--- config.mk ---
export PLATFORM = asap7
export DESIGN_NAME = sy_ppl_lsu_stb_flat
export DESIGN_NICKNAME = d
export VERILOG_FILES = /design/src/rtl/sy_ppl_lsu_stb_pkg.sv /design/src/rtl/sy_ppl_lsu_stb_if.sv /design/src/rtl/sy_ppl_lsu_stb_fwd.sv /design/src/rtl/sy_ppl_lsu_stb.sv /design/src/flat_wrapper.sv
export SDC_FILE = /design/constraint.sdc
export NUM_CORES = 1
export LEC_CHECK = 0
export ABC_AREA = 1
export BUFFER_PORTS_ARGS = -buffer_cell BUFx2_ASAP7_75t_R
export CORE_ASPECT_RATIO = 1.5
export CORE_MARGIN = 1
export CORE_UTILIZATION = 60
export CORNER = TC
export DETAILED_ROUTE_END_ITERATION = 6
export PLACE_DENSITY_LB_ADDON = 0.15
export SLEW_MARGIN = 20
export SYNTH_ARGS = -nofsm -noshare
export SYNTH_HDL_FRONTEND = slang
export SYNTH_SLANG_ARGS = --single-unit
--- constraint.sdc ---
# times in ps, capacitances in fF
create_clock -name clk_i -period 490 [get_ports clk_i]
set_clock_uncertainty 15 [all_clocks]
set_input_delay 73.5 -clock clk_i [delete_from_list [all_inputs] [get_ports clk_i]]
set_output_delay 73.5 -clock clk_i [all_outputs]
set_load 3 [all_outputs]
--- src/rtl/sy_ppl_lsu_stb_pkg.sv ---
// Shared types for the LSU store buffer: widths, access size, buffer entry, drain FSM states.
// Latency: n/a (types and a pure function only).
// Backpressure: n/a. size_to_be() is shared with the load unit for byte-enable generation.
package sy_ppl_lsu_stb_pkg;

  localparam int AWTH      = 40;
  localparam int DWTH      = 64;
  localparam int ROB_WTH   = 6;
  localparam int STB_DEPTH = 8;                  // power of two, >= 2
  localparam int STB_WTH   = $clog2(STB_DEPTH);  // pointers carry one extra wrap bit

  typedef enum logic [1:0] {
    BYTE  = 2'd0,
    HALF  = 2'd1,
    WORD  = 2'd2,
    DWORD = 2'd3
  } size_e;

  typedef struct packed {
    logic [AWTH-4:0]    line_addr;  // paddr[AWTH-1:3]
    logic [DWTH-1:0]    data;       // already shifted onto its byte lanes
    logic [7:0]         be;
    logic [ROB_WTH-1:0] rob_idx;
  } stb_entry_t;

  typedef enum logic {
    DRN_IDLE = 1'b0,
    DRN_REQ  = 1'b1
  } drn_state_e;

  // Byte enables of an aligned access of the given size at byte offset off.
  function automatic logic [7:0] size_to_be(input size_e size, input logic [2:0] off);
    logic [7:0] w_be;
    case (size)
      BYTE:    w_be = 8'h01;
      HALF:    w_be = 8'h03;
      WORD:    w_be = 8'h0F;
      default: w_be = 8'hFF;
    endcase
    return w_be << off;
  endfunction

endpackage

--- src/rtl/sy_ppl_lsu_stb_if.sv ---
// Store-buffer bus bundle: store allocation, commit/flush, D-cache drain, status, optional load forwarding.
// Latency: n/a (wires only). Forwarding signals exist only when SY_STB_LD_FWD_EN is defined.
// Backpressure: stb_rdy_o stalls allocation; stb_dc_gnt_i stalls the drain request.
interface sy_ppl_lsu_stb_if;
  import sy_ppl_lsu_stb_pkg::*;

  logic               flush_i;
  logic               stb_vld_i;
  logic               stb_rdy_o;
  logic [AWTH-1:0]    stb_paddr_i;
  logic [DWTH-1:0]    stb_wdata_i;
  size_e              stb_size_i;
  logic [ROB_WTH-1:0] stb_rob_idx_i;
  logic               stb_commit_i;
  logic               stb_dc_req_o;
  logic               stb_dc_gnt_i;
  logic [AWTH-1:0]    stb_dc_paddr_o;
  logic [DWTH-1:0]    stb_dc_wdata_o;
  logic [7:0]         stb_dc_be_o;
  logic               stb_empty_o;
`ifdef SY_STB_LD_FWD_EN
  logic               ld_fwd_vld_i;
  logic [AWTH-1:0]    ld_fwd_paddr_i;
  logic [7:0]         ld_fwd_be_i;
  logic               ld_fwd_hit_o;
  logic               ld_fwd_stall_o;
  logic [DWTH-1:0]    ld_fwd_data_o;
`endif

  // slave: the store buffer; master: LSU / ROB / D-cache side.
  modport slave (
    input  flush_i, stb_vld_i, stb_paddr_i, stb_wdata_i, stb_size_i, stb_rob_idx_i,
    input  stb_commit_i, stb_dc_gnt_i,
    output stb_rdy_o, stb_dc_req_o, stb_dc_paddr_o, stb_dc_wdata_o, stb_dc_be_o, stb_empty_o
`ifdef SY_STB_LD_FWD_EN
    , input  ld_fwd_vld_i, ld_fwd_paddr_i, ld_fwd_be_i
    , output ld_fwd_hit_o, ld_fwd_stall_o, ld_fwd_data_o
`endif
  );

  modport master (
    output flush_i, stb_vld_i, stb_paddr_i, stb_wdata_i, stb_size_i, stb_rob_idx_i,
    output stb_commit_i, stb_dc_gnt_i,
    input  stb_rdy_o, stb_dc_req_o, stb_dc_paddr_o, stb_dc_wdata_o, stb_dc_be_o, stb_empty_o
`ifdef SY_STB_LD_FWD_EN
    , output ld_fwd_vld_i, ld_fwd_paddr_i, ld_fwd_be_i
    , input  ld_fwd_hit_o, ld_fwd_stall_o, ld_fwd_data_o
`endif
  );

endinterface

--- src/rtl/sy_ppl_lsu_stb_fwd.sv ---
// Store-to-load forwarding: youngest overlapping valid entry decides hit (full cover) or stall (partial).
// Latency: combinational. Ports: i_mem/i_head/i_tail buffer state, i_ld_* load probe, o_hit/o_stall/o_data.
// Backpressure: none; o_stall tells the load to retry later.
module sy_ppl_lsu_stb_fwd
  import sy_ppl_lsu_stb_pkg::*;
(
  input  stb_entry_t       i_mem [STB_DEPTH],
  input  logic [STB_WTH:0] i_head,
  input  logic [STB_WTH:0] i_tail,
  input  logic             i_ld_vld,
  input  logic [AWTH-4:0]  i_ld_line,
  input  logic [7:0]       i_ld_be,
  output logic             o_hit,
  output logic             o_stall,
  output logic [DWTH-1:0]  o_data
);

  logic [STB_WTH:0]   w_cnt;
  logic [STB_WTH-1:0] w_idx;

  // Walk oldest to youngest; each later match overrides, so the youngest match wins.
  always_comb begin
    w_cnt   = i_tail - i_head;
    w_idx   = '0;
    o_hit   = 1'b0;
    o_stall = 1'b0;
    o_data  = '0;
    for (int k = 0; k < STB_DEPTH; k++) begin
      w_idx = i_head[STB_WTH-1:0] + STB_WTH'(k);
      if (i_ld_vld && (k < int'(w_cnt)) && (i_mem[w_idx].line_addr == i_ld_line) &&
          ((i_mem[w_idx].be & i_ld_be) != 8'h00)) begin
        if ((i_ld_be & ~i_mem[w_idx].be) == 8'h00) begin
          o_hit   = 1'b1;
          o_stall = 1'b0;
          o_data  = i_mem[w_idx].data;
        end else begin
          o_hit   = 1'b0;
          o_stall = 1'b1;
          o_data  = '0;
        end
      end
    end
  end

endmodule

--- src/rtl/sy_ppl_lsu_stb.sv ---
// Store buffer: holds translated stores speculatively until ROB commit, then drains them in order to the D-cache.
// Latency: commit -> drain req 2 cycles; back-to-back drains one per cycle. Ports: clk_i, rst_i, bus (slave).
// Backpressure: stb_rdy_o low when full; drain req/payload held until stb_dc_gnt_i. Optional macro: SY_STB_LD_FWD_EN.
module sy_ppl_lsu_stb
  import sy_ppl_lsu_stb_pkg::*;
(
  input  logic             clk_i,
  input  logic             rst_i,
  sy_ppl_lsu_stb_if.slave  bus
);

  logic [STB_WTH:0] r_head;   // next to drain
  logic [STB_WTH:0] r_cmt;    // oldest uncommitted
  logic [STB_WTH:0] r_tail;   // next free slot
  stb_entry_t       r_mem [STB_DEPTH];
  drn_state_e       r_state;
  drn_state_e       w_state_nxt;

  logic             w_full;
  logic             w_alloc;
  logic             w_cmt_en;
  logic             w_gnt_en;
  logic [STB_WTH:0] w_cmt_nxt;
  logic [STB_WTH:0] w_head_inc;
  stb_entry_t       w_new;
  stb_entry_t       w_head_ent;
  logic             w_unused;

  // Status comes from registered pointers only, so vld never reaches rdy combinationally.
  assign w_full      = (r_head[STB_WTH-1:0] == r_tail[STB_WTH-1:0]) && (r_head[STB_WTH] != r_tail[STB_WTH]);
  assign bus.stb_rdy_o   = !w_full;
  assign bus.stb_empty_o = (r_head == r_tail);

  // A flush kills the store arriving in the same cycle.
  assign w_alloc    = bus.stb_vld_i && !w_full && !bus.flush_i;
  assign w_cmt_en   = bus.stb_commit_i && (r_cmt != r_tail);
  assign w_cmt_nxt  = w_cmt_en ? r_cmt + 1'b1 : r_cmt;
  assign w_head_inc = r_head + 1'b1;
  assign w_gnt_en   = (r_state == DRN_REQ) && bus.stb_dc_gnt_i;

  always_comb begin
    w_new           = '0;
    w_new.line_addr = bus.stb_paddr_i[AWTH-1:3];
    w_new.data      = bus.stb_wdata_i << {bus.stb_paddr_i[2:0], 3'b000};
    w_new.be        = size_to_be(bus.stb_size_i, bus.stb_paddr_i[2:0]);
    w_new.rob_idx   = bus.stb_rob_idx_i;
  end

  always_ff @(posedge clk_i) begin
    if (rst_i) begin
      r_head <= '0;
      r_cmt  <= '0;
      r_tail <= '0;
    end else begin
      if (w_gnt_en) r_head <= w_head_inc;
      r_cmt <= w_cmt_nxt;
      // Flush rolls tail back to the post-commit cmt; committed entries survive.
      if (bus.flush_i)  r_tail <= w_cmt_nxt;
      else if (w_alloc) r_tail <= r_tail + 1'b1;
    end
  end

  // Storage needs no reset: validity is defined purely by the pointers.
  always_ff @(posedge clk_i) begin
    if (w_alloc) r_mem[r_tail[STB_WTH-1:0]] <= w_new;
  end

  // Drain FSM: state register
  always_ff @(posedge clk_i) begin
    if (rst_i) r_state <= DRN_IDLE;
    else       r_state <= w_state_nxt;
  end

  // Drain FSM: next state
  always_comb begin
    w_state_nxt = r_state;
    case (r_state)
      DRN_IDLE: if (r_head != r_cmt) w_state_nxt = DRN_REQ;
      DRN_REQ:  if (bus.stb_dc_gnt_i && (w_head_inc == r_cmt)) w_state_nxt = DRN_IDLE;
      default:  w_state_nxt = DRN_IDLE;
    endcase
  end

  // Drain FSM: outputs. The head slot is never rewritten while occupied, so payload is stable in REQ.
  always_comb begin
    w_head_ent         = r_mem[r_head[STB_WTH-1:0]];
    bus.stb_dc_req_o   = 1'b0;
    bus.stb_dc_paddr_o = '0;
    bus.stb_dc_wdata_o = '0;
    bus.stb_dc_be_o    = '0;
    if (r_state == DRN_REQ) begin
      bus.stb_dc_req_o   = 1'b1;
      bus.stb_dc_paddr_o = {w_head_ent.line_addr, 3'b000};
      bus.stb_dc_wdata_o = w_head_ent.data;
      bus.stb_dc_be_o    = w_head_ent.be;
    end
  end

`ifdef SY_STB_LD_FWD_EN
  sy_ppl_lsu_stb_fwd u_fwd (
    .i_mem     (r_mem),
    .i_head    (r_head),
    .i_tail    (r_tail),
    .i_ld_vld  (bus.ld_fwd_vld_i),
    .i_ld_line (bus.ld_fwd_paddr_i[AWTH-1:3]),
    .i_ld_be   (bus.ld_fwd_be_i),
    .o_hit     (bus.ld_fwd_hit_o),
    .o_stall   (bus.ld_fwd_stall_o),
    .o_data    (bus.ld_fwd_data_o)
  );
  assign w_unused = ^{w_head_ent.rob_idx, bus.ld_fwd_paddr_i[2:0]};
`else
  // rob_idx travels with the entry for debug/ordering but is not needed by the drain port.
  assign w_unused = ^w_head_ent.rob_idx;
`endif

  // Committing with nothing speculative left is an upstream bug.
  a_commit_legal: assert property (@(posedge clk_i) disable iff (rst_i)
    !(bus.stb_commit_i && (r_cmt == r_tail)));

endmodule

--- src/flat_wrapper.sv ---
// flat-port wrapper written by rule: the top's interface ports become plain ports
module sy_ppl_lsu_stb_flat import sy_ppl_lsu_stb_pkg::*;
  (clk_i, rst_i, bus_flush_i, bus_stb_vld_i, bus_stb_paddr_i, bus_stb_wdata_i, bus_stb_size_i, bus_stb_rob_idx_i, bus_stb_commit_i, bus_stb_dc_gnt_i, bus_stb_rdy_o, bus_stb_dc_req_o, bus_stb_dc_paddr_o, bus_stb_dc_wdata_o, bus_stb_dc_be_o, bus_stb_empty_o);
  sy_ppl_lsu_stb_if bus_i ();
  input  logic clk_i;
  input  logic rst_i;
  input wire logic [$bits(bus_i.flush_i)-1:0] bus_flush_i;
  input wire logic [$bits(bus_i.stb_vld_i)-1:0] bus_stb_vld_i;
  input wire logic [$bits(bus_i.stb_paddr_i)-1:0] bus_stb_paddr_i;
  input wire logic [$bits(bus_i.stb_wdata_i)-1:0] bus_stb_wdata_i;
  input wire logic [$bits(bus_i.stb_size_i)-1:0] bus_stb_size_i;
  input wire logic [$bits(bus_i.stb_rob_idx_i)-1:0] bus_stb_rob_idx_i;
  input wire logic [$bits(bus_i.stb_commit_i)-1:0] bus_stb_commit_i;
  input wire logic [$bits(bus_i.stb_dc_gnt_i)-1:0] bus_stb_dc_gnt_i;
  output wire logic [$bits(bus_i.stb_rdy_o)-1:0] bus_stb_rdy_o;
  output wire logic [$bits(bus_i.stb_dc_req_o)-1:0] bus_stb_dc_req_o;
  output wire logic [$bits(bus_i.stb_dc_paddr_o)-1:0] bus_stb_dc_paddr_o;
  output wire logic [$bits(bus_i.stb_dc_wdata_o)-1:0] bus_stb_dc_wdata_o;
  output wire logic [$bits(bus_i.stb_dc_be_o)-1:0] bus_stb_dc_be_o;
  output wire logic [$bits(bus_i.stb_empty_o)-1:0] bus_stb_empty_o;
  assign bus_i.flush_i = bus_flush_i;
  assign bus_i.stb_vld_i = bus_stb_vld_i;
  assign bus_i.stb_paddr_i = bus_stb_paddr_i;
  assign bus_i.stb_wdata_i = bus_stb_wdata_i;
  assign bus_i.stb_size_i = bus_stb_size_i;
  assign bus_i.stb_rob_idx_i = bus_stb_rob_idx_i;
  assign bus_i.stb_commit_i = bus_stb_commit_i;
  assign bus_i.stb_dc_gnt_i = bus_stb_dc_gnt_i;
  assign bus_stb_rdy_o = bus_i.stb_rdy_o;
  assign bus_stb_dc_req_o = bus_i.stb_dc_req_o;
  assign bus_stb_dc_paddr_o = bus_i.stb_dc_paddr_o;
  assign bus_stb_dc_wdata_o = bus_i.stb_dc_wdata_o;
  assign bus_stb_dc_be_o = bus_i.stb_dc_be_o;
  assign bus_stb_empty_o = bus_i.stb_empty_o;
  sy_ppl_lsu_stb u_core (.clk_i(clk_i), .rst_i(rst_i), .bus(bus_i));
endmodule
======== Word level (Yosys, flattened, before mapping) ========
Memory sizes are Yosys's and may differ from the RTL's. A register that Yosys moved wholly into a read port is not among the register bits.
Cells that the tools add are included.
word-level totals
  memories kept ........................... 1
  output and inout port bits .............. 115
  RAM bits ................................ 920
  input bits .............................. 118
  word-level logic and storage cells ...... 44
  register bits ........................... 13
memories
  memory        words  bits a word  read ports  clocked after memory_dff  write ports  line                  RTL
  u_core.r_mem  8      115          1           1                         1            sy_ppl_lsu_stb.sv:15  stb_entry_t r_mem [STB_DEPTH];
cells by class
  bitwise logic cells ..................... 1
  shifts and indexed selects .............. 2
  equality and inequality tests ........... 8
  reductions and logical operators ........ 10
  add/subtract/negate cells ............... 3
  multiplexer cells ....................... 15
operators by type and width
  cell                 count
  $mux 64              1
  $shl 64x6->64        1
  $mux 40              1
  $pmux 8 s3           1
  $add 4x1->4 const B  3
  $mux 4               3
  $eq 4x4->1           2
  $mux 8               1
  $ne 4x4->1           2
  $shl 8x3->8          1
  $logic_and 1x1->1    6
  $mux 3               2
  $mux 1               5
  $eq 3x3->1           1
  $eq 2x1->1 const B   1
  $eq 2x2->1 const B   1
  $logic_not 1->1      2
  $logic_not 2->1      1
  $pmux 1 s2           1
  $reduce_bool 2->1    1
  $ne 1x1->1           1
  $not 1->1            1

======== Longest topological paths before layout ========
  depth in word-level cells ............... 7
  depth in mapped cells ................... 11
  depth with buffers taken out ............ 7

======== Least setup slack after synthesis ========
Ideal clock, no wire load.
  path kind ............................... flip-flop to flip-flop
  start point ............................. register u_core.r_tail[2]
  end point ............................... memory u_core.r_mem[3][23] (netlist name)
  stages on the path, launching flop included .. 12
  setup time .............................. 21.5 ps
  arrival time ............................ 321.0 ps
  path buffers ............................ 4
  clock period less this slack ............ 357.5 ps
  path slack .............................. 132.5 ps
  required time ........................... 453.5 ps
  path through ............................ DFFHQNx1 BUFx4f XOR2x1 NOR3x1 AOI21x1 NAND2x2 BUFx12f NOR2x2 INVx3 BUFx12f BUFx12f OAI21x1
on the way
  cells in the longest elaborated chain, start to end .. 7
ends and longest elaborated chain
  item                            line                  RTL
  start, declared                 sy_ppl_lsu_stb.sv:14  logic [STB_WTH:0] r_tail;
  start signal, assigned          sy_ppl_lsu_stb.sv:58  if (bus.flush_i) r_tail <= w_cmt_nxt;
  start signal, assigned          sy_ppl_lsu_stb.sv:59  else if (w_alloc) r_tail <= r_tail + 1'b1;
  $eq 3x3->1                      sy_ppl_lsu_stb.sv:30  assign w_full = (r_head[STB_WTH-1:0] == r_tail[STB_WTH-1:0]) && (r_head[STB_WTH] != r_tail[STB_WTH]);
  $logic_and 1x1->1               sy_ppl_lsu_stb.sv:30
  $logic_not 1->1                 sy_ppl_lsu_stb.sv:35  assign w_alloc = bus.stb_vld_i && !w_full && !bus.flush_i;
  $logic_and 1x1->1 (2 in a row)  sy_ppl_lsu_stb.sv:35
  $mux 1                          sy_ppl_lsu_stb.sv:65  if (w_alloc) r_mem[r_tail[STB_WTH-1:0]] <= w_new;
  $mux 1 (implied by the code)    sy_ppl_lsu_stb.sv:65
  end, declared                   sy_ppl_lsu_stb.sv:15
Several ways; a longest one is shown, not always the timed one.

==> flow_summary_export.csv <==
group,metric,value,unit
layout,syn2layout_area_growth,4.31,%
clock_network,cts_tree,"built",
setup_path,cp_slowest_cell,"DFFHQNx3",
place,place_area,701,um^2
routing,ant_nets,0,
logic_synthesis,synth_area_per_cell,0.122,um^2
clock_network,cts_root_buffer,"BUFx8",
timing,slew_headroom,-0.212,
power,clockPowerShare,0.214,
place,gp_congestion,0.570,
power,p_leak,664,nW
setup_path,crit_top_cell,"AO21x1",
timing,drv_slew,55,
logic_synthesis,async_reset_ff_frac,0,
clock_network,clkLatencyLatePin,107,ps
routing,vias_per_cell,8.37,
setup_path,critical_path.max_stage_delay,87,ps
routing,vias,51300,
setup_path,worstPathMaxFanout,32,
clock_network,cts_buffers,45,
logic_synthesis,synth_area,703,um^2
logic_synthesis,synth_top_cell_by_area,"DFFHQNx1",
die,design.core.area,1160,um^2
setup_path,endpoint_kind,"output port",
place,hpwl,9.90,mm
timing,grt_setup_unrepaired,"true",
routing,drt_iter0_markers,1005,
logic_synthesis,synth_warnings,1,
setup_path,crit_family,"compound AO/OA/AOI/OAI gates",
logic_synthesis,netlist_instances,5776,
timing,tightest_slew,388,ps
status,outcome,"finished, violations left",
power,ir_drop,0.00423,V
place,place.port_buffers,223,
layout,design_area,733,um^2
logic_synthesis,synth_area_leaders,"DFFHQNx1, OAI21x1, AO21x1, INVx1, BUFx2",
layout,final_cells,6124,
global_routing,grtUsageTotal,0.152,
layout,diodes,0,
setup_path,r2r_slack,22,ps
setup_path,required,402,ps
timing,setup_ws,-18.8,ps
timing,fmax,1970,MHz
routing,drt_pre_antenna_iters,4,
flow_run,maxCapViolations,0,
global_routing,grt_pass1_wl,25.3,mm
power,p_comb_frac,0.357,
routing,drc,0,
power,power.density,9960,nW/um^2
timing,setup_viol,38,
routing,routed_wl,17.4,mm
logic_synthesis,ys_ff_latch,888,
power,switchingPower,2.49,mW
timing,post-route-period-util,1.04,
logic_synthesis,synth.top_cell.area_share,0.368,
place,dpl_worst_slack,75.2,ps
die,start_util,0.607,
die,ios,233,
logic_synthesis,synth.most_common_cell,"OAI21x1",
clock_network,clk_pin_slew,21,ps
clock_network,htree_levels,2,
routing,wl_per_cell,2.84,um
die,die_h,43.9,um
layout,nNetsFinal,5820,
setup_path,worst-path-buf-inv,4,
power,p_sw_frac,0.341,
timing,hold_viol,0,
setup_path,path_class,"reg2out",
clock_network,cts.sinks,888,
power,p_seq_frac,0.429,
layout,layout-drive-gt1-share,0.117,
timing,min_period,509,ps
die,die_w,29.9,um
die,rows,154,
global_routing,grt-ovfl-total,0,
global_routing,first_global_vias,44500,
logic_synthesis,synth-main-ff-cell,"DFFHQNx1",
logic_synthesis,yosysSeqAreaShare,0.368,
clock_network,cts_buffer_depth,3,
setup_path,cp.arrival,420,ps
setup_path,cp_cell_sequence,"INVx6 -> BUFx3 -> BUFx16f -> AO21x1 -> AO21x1 -> AO21x1 -> AOI21x1 -> BUFx3",
setup_path,crit_path_start_kind,"flip-flop",
logic_synthesis,synth_commonest_cells,"OAI21x1, AO21x1, DFFHQNx1",
die,die_area,1310,um^2
power,intPower,4.81,mW
status,violations,"max-slew violations, negative setup slack",
place,dp_cells,5983,
logic_synthesis,synth_cell_types,33,
global_routing,grt_max_degree,131,
worst_hold_path,min_path_type,"in2reg",
[flip-flops by register name, summed over array words and instances, names as in the netlist, named ones only]
register,count
u_core.r_tail,4
u_core.r_mem,872
u_core.r_state,1
u_core.r_head,4
u_core.r_cmt,4
[power by group through the flow]
stage / combinational [mW] / sequential (mW) / clock [mW]
after global routing: 2.72 / 3.15 / 1.62
after floorplan: 2.19 / 3.17 / 0
after global placement: 2.44 / 3.21 / 0
final: 2.61 / 3.13 / 1.56
after detailed placement: 2.46 / 3.22 / 0
after CTS: 2.54 / 3.14 / 1.56
[metal layers]
layer | GRT usage | vias to the layer above | routed length [um]
M7 | 0 | - | 0
M6 | 0.000330 | 0 | 6
M5 | 0.0155 | 4 | 210
M4 | 0.0251 | 226 | 2140
M3 | 0.328 | 3590 | 8950
M2 | 0.366 | 28600 | 6090
M1 | - | 18900 | -
[path summary, 6_finish.rpt]
kind                                                      end  depth (start not counted)                     startpoint
worst min-delay path               u_core.r_cmt[1]$_SDFF_PP0_                          4               bus_stb_commit_i
worst max-delay path                   bus_stb_dc_wdata_o[38]                          8                      flip-flop
worst min register to register  u_core.r_mem[3][14]$_DFFE_PP_                          3  u_core.r_mem[3][14]$_DFFE_PP_
worst max register to register  u_core.r_mem[5][68]$_DFFE_PP_                          8  u_core.r_tail[1]$_SDFFE_PP0P_
[kinds of logic after synthesis]
logic type	synth area share
compound gates	0.442
buf+inv	0.120
flops	0.368
simple gates	0.0630
xor+xnor	0.00600
other cells	0.0000622
[worst register-to-register path, delay by kind of cell, from the launching register on]
family / cells / stage delay, ps
AOI/OAI and AO/OA: 2 / 217
xor gates and xnor gates: 1 / 35
buffers and inverters: 2 / 71
DFF: 1 / 63
and+or+nand+nor: 3 / 51
[timing repair]
item | CTS | global route
setup buffers | 12 | 8
setup endpoints to repair | 106 | 108
gates cloned | 11 | 10
hold buffers | 16 | 1
pin swaps | 46 | 73
endpoints found under the hold margin | 50 | 1
resized for setup | 63 | 94
[final cells by class]
class,count,area [um^2]
clock buffers,72,18.5
clock inverters,11,1.21
fillers,6362,426
inverters,845,37.9
multi-input cells,3503,359
flip-flops and latches,888,259
well taps,386,11.3
tie cells,3,0.131
repair buffers,415,45.5
repair inverters,1,0.0875
[layout by cell type (no fill, tap or decap), drive strengths merged, types with 16 or more instances in the layout]
cell type,Yosys,routed
DFFHQN,888,888
OAI21,1531,1531
AND2,52,52
OA211,18,18
OR2,21,21
NOR2,55,55
OA21,16,16
BUF,539,487
AND3,19,19
INV,845,856
AOI21,129,129
NAND2,334,334
AO21,1271,1271
[per-stage QoR]
step	hold WS, ps	TNS, ps	util	power [mW]
after floorplan	45.4	0	-	5.36
after global placement	46.3	0	0.605	5.65
after detailed placement	46.7	0	0.605	5.68
after CTS	0.0177	-9.89	0.628	7.23
after global routing	0.167	-1301	0.633	7.49
final	5.39	-187	0.633	7.30
(Power assumes the default switching activity.)
